==> src/rtl/sdram_if_pkg.sv <==
// Shared constants, FSM state encoding and burst types for the SDRAM write-port client.
package sdram_if_pkg;

  localparam int unsigned BURST_LEN = 4;
  localparam int unsigned ADDR_W    = 24;
  localparam int unsigned DATA_W    = 16;
  localparam int unsigned CNT_W     = $clog2(BURST_LEN);

  localparam int unsigned FRAME_H   = 480;
  localparam int unsigned FRAME_V   = 272;
  localparam logic [ADDR_W-1:0] FRAME_WORDS_DEF = ADDR_W'(FRAME_H * FRAME_V);

  typedef enum logic [1:0] {
    S_IDLE = 2'd0,
    S_REQ  = 2'd1,
    S_GAP  = 2'd2
  } wr_state_t;

  // Word 0 is the first pixel of the burst.
  typedef logic [BURST_LEN-1:0][DATA_W-1:0] burst_t;

  function automatic logic is_last_burst(input logic [ADDR_W-1:0] ptr,
                                         input logic [ADDR_W-1:0] base,
                                         input logic [ADDR_W-1:0] words);
    return (ptr + ADDR_W'(BURST_LEN)) == (base + words);
  endfunction

endpackage

==> src/rtl/sdram_burst_pack.sv <==
// Pixel-to-burst ping-pong packer: two 4-word banks with full flags, filled on the
// write side and released one at a time by the issue side.
module sdram_burst_pack
  import sdram_if_pkg::*;
(
  input  logic              clk,
  input  logic              rst_n,
  input  logic              clr,
  input  logic              en,
  input  logic              hold,
  input  logic              pix_valid,
  input  logic [DATA_W-1:0] pix_data,
  output logic              pix_ready,
  input  logic              rel_rd,
  output logic              rd_full,
  output burst_t            rd_burst,
  output logic              any_full
);

  burst_t           bank [2];
  logic [1:0]       full;
  logic [1:0]       full_nxt;
  logic             wr_sel;
  logic             rd_sel;
  logic [CNT_W-1:0] cnt;
  logic             accept;
  logic             last_word;

  assign pix_ready = en & ~full[wr_sel] & ~hold;
  assign accept    = pix_valid & pix_ready;
  assign last_word = accept & (cnt == CNT_W'(BURST_LEN - 1));

  // Fill and release always target different banks: a bank being released is full,
  // and a full bank cannot accept, so both updates can apply in the same cycle.
  always_comb begin
    full_nxt = full;
    if (rel_rd)
      full_nxt[rd_sel] = 1'b0;
    if (last_word)
      full_nxt[wr_sel] = 1'b1;
  end

  always_ff @(posedge clk or negedge rst_n) begin
    if (!rst_n) begin
      full   <= '0;
      wr_sel <= 1'b0;
      rd_sel <= 1'b0;
      cnt    <= '0;
    end else if (clr) begin
      full   <= '0;
      wr_sel <= 1'b0;
      rd_sel <= 1'b0;
      cnt    <= '0;
    end else begin
      full <= full_nxt;
      if (rel_rd)
        rd_sel <= ~rd_sel;
      if (accept) begin
        cnt <= last_word ? '0 : cnt + CNT_W'(1);
        if (last_word)
          wr_sel <= ~wr_sel;
      end
    end
  end

  always_ff @(posedge clk or negedge rst_n) begin
    if (!rst_n) begin
      for (int unsigned b = 0; b < 2; b++)
        bank[b] <= '0;
    end else if (accept && !clr) begin
      bank[wr_sel][cnt] <= pix_data;
    end
  end

  assign rd_full  = full[rd_sel];
  assign rd_burst = bank[rd_sel];
  assign any_full = |full;

endmodule

==> src/rtl/sdram_burst_writer.sv <==
// SDRAM arbiter write-port client: packs pixels into 4-word bursts, walks the frame
// address range and handshakes Wr_Req/Wr_Done. Optional watchdog: SDRAM_WR_TIMEOUT_EN.
module sdram_burst_writer
  import sdram_if_pkg::*;
#(
  parameter logic [23:0] BASE_ADDR   = 24'h000000,
  parameter logic [23:0] FRAME_WORDS = FRAME_WORDS_DEF,
  parameter logic [15:0] TIMEOUT_CYC = 16'd1023
) (
  input  logic        clk,
  input  logic        rst_n,
  input  logic        en,
  input  logic        iStart,
  input  logic        iPix_Valid,
  input  logic [15:0] iPix_Data,
  output logic        oPix_Ready,
  output logic        oWr_Req,
  output logic [23:0] oWr_Addr,
  output logic [15:0] oWr_Data1,
  output logic [15:0] oWr_Data2,
  output logic [15:0] oWr_Data3,
  output logic [15:0] oWr_Data4,
  input  logic        iWr_Done,
  output logic        oFrame_Done,
  output logic        oBusy,
  output logic        oErr
);

  wr_state_t         state;
  wr_state_t         state_nxt;
  logic [ADDR_W-1:0] ptr;
  logic              start_pending;
  logic              frame_done_q;
  burst_t            data_q;
  logic              rd_full;
  burst_t            rd_burst;
  logic              any_full;
  logic              last_burst;
  logic              timeout_ev;

  logic              issue;
  logic              finish;
  logic              clr;

  assign last_burst = is_last_burst(ptr, BASE_ADDR, FRAME_WORDS);

  sdram_burst_pack u_pack (
    .clk       (clk),
    .rst_n     (rst_n),
    .clr       (clr),
    .en        (en),
    .hold      (start_pending),
    .pix_valid (iPix_Valid),
    .pix_data  (iPix_Data),
    .pix_ready (oPix_Ready),
    .rel_rd    (finish),
    .rd_full   (rd_full),
    .rd_burst  (rd_burst),
    .any_full  (any_full)
  );

  always_ff @(posedge clk or negedge rst_n) begin
    if (!rst_n)
      state <= S_IDLE;
    else
      state <= state_nxt;
  end

  always_comb begin
    state_nxt = state;
    unique case (state)
      S_IDLE:  if (issue)  state_nxt = S_REQ;
      S_REQ:   if (finish) state_nxt = S_GAP;
      S_GAP:   state_nxt = S_IDLE;
      default: state_nxt = S_IDLE;
    endcase
  end

  // A restart seen while idle clears at once; one arriving mid-request is deferred to
  // the gap cycle so the in-flight burst lands at its original address.
  always_comb begin
    oWr_Req = 1'b0;
    issue   = 1'b0;
    finish  = 1'b0;
    clr     = 1'b0;
    unique case (state)
      S_IDLE: begin
        clr   = iStart;
        issue = rd_full & en & ~iStart;
      end
      S_REQ: begin
        oWr_Req = 1'b1;
        finish  = iWr_Done | timeout_ev;
      end
      S_GAP: begin
        clr = start_pending | iStart;
      end
      default: ;
    endcase
  end

  always_ff @(posedge clk or negedge rst_n) begin
    if (!rst_n) begin
      ptr           <= BASE_ADDR;
      start_pending <= 1'b0;
      frame_done_q  <= 1'b0;
      oWr_Addr      <= BASE_ADDR;
      data_q        <= '0;
    end else begin
      frame_done_q <= finish & last_burst;
      if (clr) begin
        ptr           <= BASE_ADDR;
        start_pending <= 1'b0;
      end else begin
        if (finish)
          ptr <= last_burst ? BASE_ADDR : ptr + ADDR_W'(BURST_LEN);
        if (iStart && state == S_REQ)
          start_pending <= 1'b1;
      end
      if (issue) begin
        oWr_Addr <= ptr;
        data_q   <= rd_burst;
      end
    end
  end

`ifdef SDRAM_WR_TIMEOUT_EN
  logic [15:0] to_cnt;
  logic        err_q;

  assign timeout_ev = (state == S_REQ) & ~iWr_Done & (to_cnt == TIMEOUT_CYC);

  always_ff @(posedge clk or negedge rst_n) begin
    if (!rst_n) begin
      to_cnt <= '0;
      err_q  <= 1'b0;
    end else begin
      to_cnt <= (state == S_REQ && !finish) ? to_cnt + 16'd1 : '0;
      if (timeout_ev)
        err_q <= 1'b1;
    end
  end

  assign oErr = err_q;
`else
  assign timeout_ev = 1'b0;
  assign oErr       = 1'b0 & (TIMEOUT_CYC != '0);
`endif

  assign oWr_Data1   = data_q[0];
  assign oWr_Data2   = data_q[1];
  assign oWr_Data3   = data_q[2];
  assign oWr_Data4   = data_q[3];
  assign oFrame_Done = frame_done_q;
  assign oBusy       = any_full | oWr_Req;

endmodule

==> config.mk <==
export PLATFORM = asap7
export DESIGN_NAME = sdram_burst_writer
export DESIGN_NICKNAME = d
export VERILOG_FILES = /design/src/rtl/sdram_if_pkg.sv /design/src/rtl/sdram_burst_pack.sv /design/src/rtl/sdram_burst_writer.sv
export SDC_FILE = /design/constraint.sdc
export NUM_CORES = 1
export LEC_CHECK = 0
export ABC_CLOCK_PERIOD_IN_PS = 415
export BUFFER_PORTS_ARGS = -buffer_cell BUFx4_ASAP7_75t_R
export CORE_MARGIN = 1
export CORE_UTILIZATION = 35
export CORNER = TC
export CTS_BUF_LIST = BUFx4_ASAP7_75t_R BUFx8_ASAP7_75t_R
export DETAILED_ROUTE_END_ITERATION = 8
export SLEW_MARGIN = 30
export SYNTH_ARGS = -nofsm -noshare
export SYNTH_HDL_FRONTEND = slang
export SYNTH_HIERARCHICAL = 1
export SYNTH_MINIMUM_KEEP_SIZE = 0
export SYNTH_SLANG_ARGS = --single-unit
==> constraint.sdc <==
# times in ps, capacitances in fF
create_clock -name clk -period 415 [get_ports clk]
set_input_delay 83 -clock clk [delete_from_list [all_inputs] [get_ports clk]]
set_output_delay 83 -clock clk [all_outputs]
set_load 2 [all_outputs]
==> flow_metrics.env, run 1 <==
export IMPL_grt_ovfl_total=0
export IMPL_setup_violations=0
export IMPL_io_buffers=111
export IMPL_design_area_sq_um=213
export IMPL_cts_buffers=34
export IMPL_worstPathMaxFanout=6
export IMPL_pre_cts_ws_ps=28.0
export IMPL_grt_pass1_wl_microns=6440
export IMPL_die_h_microns=24.8
export IMPL_fmax_mhz=2540
export IMPL_netlist_area_sq_um=181
export IMPL_drt_initial_drc_count=300
export IMPL_sw_frac_of_total_pct=30.0
export IMPL_min_path_type="in2async"
export IMPL_crit_path_end_kind="flop"
export IMPL_switchingPower_uw=389
export IMPL_async_flop_share_pct=100
export IMPL_drcViolationCount=0
export IMPL_p_total_uw=1290
export IMPL_clk_pin_slew_worst_paths_ps=14
export IMPL_powerDensity_nw_per_um2=6090
export IMPL_n_antenna_cell=0
export IMPL_start_util_pct=35.7
export IMPL_synth_avg_cell_area_sq_um=0.138
export IMPL_regArea_sq_um=93.3
export IMPL_status="finished, final reports clean"
export IMPL_ys_flop_type="DFFASRHQNx1"
export IMPL_ant_nets=0
export IMPL_netlist_instances=1310
export IMPL_p_leak_uw=0.171
export IMPL_maxCapViolCount=0
export IMPL_drive_gt1_share_pct=23.7
export IMPL_cp_required_ps=489
export IMPL_synth_commonest_cells="246 x DFFASRHQNx1, 243 x INVx1, 146 x AO21x1"
export IMPL_rr_worst_depth=7
export IMPL_hold_viol_final=0
export IMPL_seqPwrFrac_pct=38.6
export IMPL_nNetsFinal=1662
export IMPL_clkLatencyLatePin_ps=83
export IMPL_grt_start_max_net_pins=131
export IMPL_p_comb_share_pct=14.9
export IMPL_yosysWarnings=33
export IMPL_gp_congestion=0.556
export IMPL_pin_count=115
export IMPL_ir_drop_v=0.00189
export IMPL_clk_path_buf_depth=3
export IMPL_post_route_period_util_pct=94.7
export IMPL_wl_per_cell_microns=2.33
export IMPL_rsz0062_at_grt="false"
export IMPL_multi_input_area_sq_um=69.1
export IMPL_cp_start_kind="flop"
export IMPL_fillers=2539
export IMPL_synth_most_common_cell="DFFASRHQNx1"
export IMPL_synthDistinctLibCells=34
export IMPL_die_area_sq_um=613
export IMPL_viasPerCell=7.23
export IMPL_final_setup_tns_ps=0
export IMPL_clockPowerShare_pct=46.5
export IMPL_finalWirelength_microns=4250
export IMPL_drv_slew=0
export IMPL_layout_setup_ws_ps=22.1
export IMPL_synth_seq_cells=246
export IMPL_p_int_uw=905
export IMPL_yosys_area_top_type="DFFASRHQNx1"
export IMPL_fp_coreArea_sq_um=508
export IMPL_worstPathArrival_ps=467
export IMPL_num_rows=83
export IMPL_grt_pass1_vias=11600
export IMPL_hpwl_microns=2670
export IMPL_cts_tree="built"
export IMPL_drt_pass1_iter_count=4
export IMPL_yosys_area_top_type_share_pct=51.4
export IMPL_worstMarginPinSlew_ps=188
export IMPL_ys_seq_area_share_pct=51.4
export IMPL_ctsResizeCount=0
export IMPL_placedInstanceArea_sq_um=204
export IMPL_min_period_ps=393
export IMPL_syn2layout_area_growth_pct=17.2
export IMPL_htree_levels=2
export IMPL_dieWidth_microns=24.8
export IMPL_finClkSkew_ps=5.75
export IMPL_relSlewSlack_pct=41.2
export IMPL_cts_sinks=246
export IMPL_crit_type="reg2reg"
export IMPL_root_buffer="BUFx8"
export IMPL_grt_util_all_layers_pct=8.19
export IMPL_vias=13200
export IMPL_ys_top_cells_by_area="DFFASRHQNx1 51%, OA21x2 8.0%, AO21x1 7.0%, INVx1 5.9%, NAND2x1 4.8%"
critical path, stage by stage (launching register included):
cell and delay (ps):
DFFASRHQNx1 68, OR4x1 59, OR3x2 52, OR3x1 47
AO221x1 38, OR5x1 60, AND2x2 31, AO32x1 29
cell type report:
type,instances,share of cell area [%]
Sequential cell,246,43.9
Multi-Input combinational cell,714,32.5
Timing Repair Buffer,152,7.55
Tie cell,249,5.12
Inverter,243,5.00
Clock buffer,45,3.43
Tap cell,166,2.28
Clock inverter,6,0.233
per-layer routing:
layer | wire (microns) | global-route usage, % | vias to the layer above
M1 | - | - | 4788
M2 | 1710 | 20.0 | 7554
M3 | 2040 | 15.7 | 704
M4 | 355 | 2.49 | 120
M5 | 144 | 2.08 | 0
M6 | 0 | 0 | 0
M7 | 0 | 0 | -
cells in the final DEF (no fill, tap or decap), types with 10 or more instances in the layout:
cell | Yosys | layout
BUFx4 | 0 | 118
OR4x1 | 59 | 59
OR3x1 | 16 | 16
BUFx3 | 14 | 32
AND3x1 | 74 | 74
BUFx8 | 0 | 37
AO21x1 | 146 | 145
NAND2x1 | 99 | 99
AND4x1 | 73 | 73
AND5x1 | 16 | 16
AO21x2 | 10 | 11
INVx1 | 243 | 243
OA21x2 | 143 | 143
DFFASRHQNx1 | 246 | 246
NOR2x1 | 10 | 10
TIEHIx1 | 2 | 246
AND2x2 | 14 | 14
through the flow:
step	cells	utilization, %	hold slack (ps)
after detailed placement	1767	40.1	59.2
after CTS	1818	41.6	3.43
after global placement	1767	40.1	58.7
final	1821	41.8	19.8
after floorplan	1556	-	56.9
after global routing	1821	41.8	17.7
logic make-up after synthesis:
logic type	after synthesis	share of synthesized area [%]
XOR/XNOR	4	0.354
buffers and inverters	347	10.4
AND/OR/NAND/NOR	380	19.9
flip-flops	246	51.4
AO/OA/AOI/OAI	330	17.8
other	3	0.0724
power groups by stage:
stage | Combinational [uW] | Sequential (uW) | Clock [uW]
after floorplan | 142 | 505 | 0
after global placement | 191 | 508 | 0
after detailed placement | 192 | 508 | 0
after CTS | 192 | 499 | 610
after global routing | 204 | 501 | 636
final | 193 | 499 | 601
registers in the layout, indices dropped and copies added (netlist names), 16 cells and up:
| name | flops |
|---|---|
| oWr_Addr | 22 |
| oWr_Data1 | 16 |
| oWr_Data2 | 16 |
| oWr_Data3 | 16 |
| oWr_Data4 | 16 |
| ptr | 22 |
| u_pack/bank | 128 |
worst paths after layout:
kind                                 startpoint               to  slack (ps)
worst min-delay path                      rst_n    oWr_Data1[15]          20
worst max-delay path                     ptr[7]          ptr[12]          22
min in group clk                       iWr_Done         state[0]          38
max in group asynchronous                 rst_n  u_pack/bank[22]         265
worst max register to register           ptr[7]          ptr[12]          22
worst min register to register  u_pack/bank[92]  u_pack/bank[92]          59
timing repair:
action,CTS,global route
endpoints found under the hold margin,0,1
hold buffers,0,1
setup buffers,0,0
(Power assumes the default switching activity.)
==> run 2, diff against run 1 <==
Settings changed: MAX_ROUTING_LAYER from default to M5, SKIP_CTS_REPAIR_TIMING from default to 1, SLEW_MARGIN 30 to default.
==> flow_metrics.env, run 2 (synthesis results as in run 1) <==
export IMPL_status="finished, final reports clean"
export IMPL_die_h_microns=24.8
export IMPL_io_buffers=111
export IMPL_hpwl_microns=2670
export IMPL_clkLatencyLatePin_ps=84
export IMPL_syn2layout_area_growth_pct=17.4
export IMPL_grt_ovfl_total=0
export IMPL_fp_coreArea_sq_um=508
export IMPL_num_rows=83
export IMPL_nNetsFinal=1659
export IMPL_min_period_ps=394
export IMPL_powerDensity_nw_per_um2=6360
export IMPL_largest_register_ffs=128
export IMPL_start_util_pct=35.7
export IMPL_gp_congestion=0.608
export IMPL_cts_buffers=34
export IMPL_viasPerCell=7.14
export IMPL_crit_path_end_kind="flop"
export IMPL_top_register="u_pack/bank"
export IMPL_n_antenna_cell=0
export IMPL_worstMarginPinSlew_ps=240
export IMPL_design_area_sq_um=213
export IMPL_layout_common_cells="246 x DFFASRHQNx1, 246 x TIEHIx1, 243 x INVx1, 145 x AO21x1, 143 x OA21x2"
export IMPL_p_leak_uw=0.170
export IMPL_cp_start_kind="flop"
export IMPL_drt_initial_drc_count=355
export IMPL_clk_path_buf_depth=3
export IMPL_die_area_sq_um=613
export IMPL_crit_type="reg2reg"
export IMPL_pin_count=115
export IMPL_finClkSkew_ps=7.15
export IMPL_setup_violations=0
export IMPL_wl_m4_microns=354
export IMPL_cts_sinks=246
export IMPL_wl_m3_microns=2060
export IMPL_worstPathArrival_ps=469
export IMPL_post_route_period_util_pct=95.0
export IMPL_dieWidth_microns=24.8
export IMPL_vias=13000
export IMPL_top_regs="u_pack/bank: 128 flops, oWr_Addr: 22 flops, ptr: 22 flops"
export IMPL_drcViolationCount=0
export IMPL_root_buffer="BUFx8"
export IMPL_grt_util_all_layers_pct=10.8
export IMPL_hold_viol_final=0
export IMPL_drt_pass1_iter_count=4
export IMPL_placedInstanceArea_sq_um=204
export IMPL_drv_slew=0
export IMPL_clk_pin_slew_worst_paths_ps=14
export IMPL_highest_layer="M5"
export IMPL_wl_m2_microns=1710
export IMPL_finalWirelength_microns=4230
export IMPL_relSlewSlack_pct=25.0
export IMPL_rr_worst_depth=7
export IMPL_cp_required_ps=489
export IMPL_ir_drop_v=0.00195
export IMPL_min_path_type="in2async"
export IMPL_worstPathMaxFanout=6
export IMPL_grt_pass1_wl_microns=6520
export IMPL_fmax_mhz=2540
export IMPL_htree_levels=2
export IMPL_final_setup_tns_ps=0
export IMPL_cts_tree="built"
export IMPL_rsz0062_at_grt="false"
export IMPL_ant_nets=0
export IMPL_drive_gt1_share_pct=23.9
export IMPL_grt_pass1_vias=11800
export IMPL_grt_start_max_net_pins=131
export IMPL_maxCapViolCount=0
export IMPL_wl_per_cell_microns=2.32
## run 2: layer usage
layer,global-route usage (%),vias up
M7,-,-
M6,-,0
M5,1.85,0
M4,1.97,133
M3,16.5,728
M2,20.3,7380
M1,-,4789
## run 2: final cells by class
type	instances	area, sq um
Fill cell	2562	295
Sequential cell	246	93.3
Multi-Input combinational cell	714	69.1
Timing Repair Buffer	149	15.2
Tie cell	249	10.9
Inverter	243	10.6
Clock buffer	50	8.38
Tap cell	166	4.84
Clock inverter	8	0.569
## run 2: where the power goes
group,internal (uW),total [uW],switching [uW]
Combinational,91.2,193,102
Clock,393,663,270
Sequential,472,498,26.2
Total,956,1350,398
## run 2: per-stage QoR
step / instances / hold slack, ps / power [uW] / util, % / worst slack [ps]
2_1_floorplan: 1556 / 56.9 / 647 / - / 35.2
3_3_place_gp: 1767 / 58.8 / 700 / 40.1 / 31.4
3_5_place_dp: 1767 / 59.3 / 701 / 40.1 / 25.6
4_1_cts: 1825 / 9.41 / 1360 / 41.9 / 23.4
5_1_grt: 1825 / 3.43 / 1400 / 41.9 / 12.9
6_report: 1825 / 7.80 / 1350 / 41.9 / 20.6
## run 2: path summary, 6_finish.rpt
path | slack, ps | end | start
hold reg to reg | 58 | u_pack/bank[92] | u_pack/bank[92]
hold / removal | 8 | oWr_Data1[15] | rst_n
setup / recovery | 21 | ptr[13] | ptr[7]
min in group clk | 36 | ptr[22] | iWr_Done
max in group asynchronous | 267 | oWr_Data2[7] | rst_n
setup reg to reg | 21 | ptr[13] | ptr[7]
## run 2: worst max-delay path, stage by stage, from the launching register on
cell,delay (ps)
DFFASRHQNx1,69
OR4x1,60
OR3x2,53
OR3x1,46
AO221x1,38
OR5x1,60
AND2x2,31
AO32x1,29
==> run 3, diff against run 2 <==
Settings changed: SETUP_SLACK_MARGIN from default to 30.0.
==> flow_metrics.env, run 3 (synthesis results as in run 1) <==
export IMPL_io_buffers=111
export IMPL_pre_cts_ws_ps=25.6
export IMPL_cts_sinks=246
export IMPL_clkLatencyLatePin_ps=84
export IMPL_critical_path_cell_chain="OR4x1 -> OR3x2 -> OR4x1 -> OR4x1 -> OR5x1 -> OA211x2 -> AO21x2"
export IMPL_worstPathArrival_ps=455
export IMPL_root_buffer="BUFx8"
export IMPL_cts_buffers=34
export IMPL_layout_setup_ws_ps=35.2
export IMPL_ir_drop_v=0.00195
export IMPL_max_stage_delay_ps=70
export IMPL_drive_gt1_share_pct=24.2
export IMPL_status="finished, final reports clean"
export IMPL_hpwl_microns=2670
export IMPL_path_buf_inv=0
export IMPL_placedInstanceArea_sq_um=204
export IMPL_cp_required_ps=490
export IMPL_worstPathMaxFanout=7
export IMPL_final_setup_tns_ps=0
export IMPL_relSlewSlack_pct=22.1
export IMPL_crit_type="reg2reg"
export IMPL_cp_depth=7
export IMPL_crit_top_cell="OR4x1"
export IMPL_design_area_sq_um=213
export IMPL_fmax_mhz=2630
export IMPL_ant_nets=0
export IMPL_clk_pin_slew_worst_paths_ps=13
export IMPL_rr_worst_depth=7
export IMPL_p_total_uw=1350
export IMPL_grt_pass1_wl_microns=6520
export IMPL_grt_pass1_vias=11800
export IMPL_die_area_sq_um=613
export IMPL_htree_levels=2
export IMPL_setup_violations=0
export IMPL_drt_pass1_iter_count=4
export IMPL_drv_slew=0
export IMPL_cp_start_kind="flop"
export IMPL_top_register="u_pack/bank"
export IMPL_cpLargestDelayFamily="simple AND/OR/NAND/NOR gates"
export IMPL_powerDensity_nw_per_um2=6350
export IMPL_n_antenna_cell=0
export IMPL_gp_congestion=0.608
export IMPL_grt_ovfl_total=0
export IMPL_crit_path_end_kind="flop"
export IMPL_finClkSkew_ps=7.32
export IMPL_clk_path_buf_depth=3
export IMPL_worstMarginPinSlew_ps=249
export IMPL_start_util_pct=35.7
export IMPL_dieWidth_microns=24.8
export IMPL_maxCapViolCount=0
export IMPL_drcViolationCount=0
export IMPL_min_period_ps=380
export IMPL_vias=13000
export IMPL_top_regs="u_pack/bank: 128 flops, oWr_Addr: 22 flops, ptr: 22 flops"
export IMPL_pin_count=115
export IMPL_syn2layout_area_growth_pct=17.7
export IMPL_grt_start_max_net_pins=131
export IMPL_grt_util_all_layers_pct=10.8
export IMPL_viasPerCell=7.12
export IMPL_min_path_type="in2async"
export IMPL_finalWirelength_microns=4230
export IMPL_largest_register_ffs=128
export IMPL_nNetsFinal=1664
export IMPL_slowest_stage="DFFASRHQNx1"
export IMPL_layout_common_cells="246 x DFFASRHQNx1, 246 x TIEHIx1, 243 x INVx1, 145 x AO21x1, 143 x OA21x2"
export IMPL_die_h_microns=24.8
export IMPL_cts_tree="built"
export IMPL_p_leak_uw=0.171
export IMPL_wl_per_cell_microns=2.31
export IMPL_fp_coreArea_sq_um=508
export IMPL_fillers=2561
export IMPL_hold_viol_final=0
export IMPL_post_route_period_util_pct=91.5
export IMPL_num_rows=83
export IMPL_drt_initial_drc_count=340
export IMPL_rsz0062_at_grt="false"
[run 3: cell types whose count changed in the layout (fill, tap and decap cells not counted), sizes merged]
cell,before,now
BUF,199,204
[run 3: where the power goes]
part           total, uW  switching [uW]  internal [uW]
Sequential           498            26.2            472
Combinational        193             102           91.2
Clock                663             270            393
[run 3: final cells by class]
type / count / area (sq um) / area share (%)
clock inverters: 8 / 0.569 / 0.267
multi-input cells: 714 / 69.1 / 32.4
clock buffers: 50 / 8.38 / 3.93
inverters: 243 / 10.6 / 4.98
well taps: 166 / 4.84 / 2.27
tie cells: 249 / 10.9 / 5.10
flip-flops and latches: 246 / 93.3 / 43.7
repair buffers: 154 / 15.7 / 7.37
[run 3: through the flow]
stage | std cells | utilization [%] | hold WS [ps]
3_5_place_dp | 1767 | 40.1 | 59.3
2_1_floorplan | 1556 | - | 56.9
6_report | 1830 | 42.0 | 8.52
4_1_cts | 1825 | 41.9 | 9.41
5_1_grt | 1830 | 42.0 | 3.43
3_3_place_gp | 1767 | 40.1 | 58.8
[run 3: layer usage]
layer / vias to the layer above / track usage (%) / routed length [microns]
M7: - / - / 0
M6: 0 / - / 0
M5: 0 / 1.85 / 108
M4: 126 / 1.97 / 341
M3: 726 / 16.5 / 2050
M2: 7378 / 20.3 / 1720
M1: 4799 / - / -
[run 3: final timing paths]
| kind | startpoint | endpoint | slack [ps] |
|---|---|---|---|
| worst min register to register | u_pack/bank[92] | u_pack/bank[92] | 58 |
| max in group asynchronous | rst_n | oWr_Data2[7] | 270 |
| worst min-delay path | rst_n | oWr_Data1[15] | 9 |
| worst max-delay path | ptr[7] | ptr[9] | 35 |
| worst max register to register | ptr[7] | ptr[9] | 35 |
| min in group clk | iWr_Done | ptr[22] | 36 |
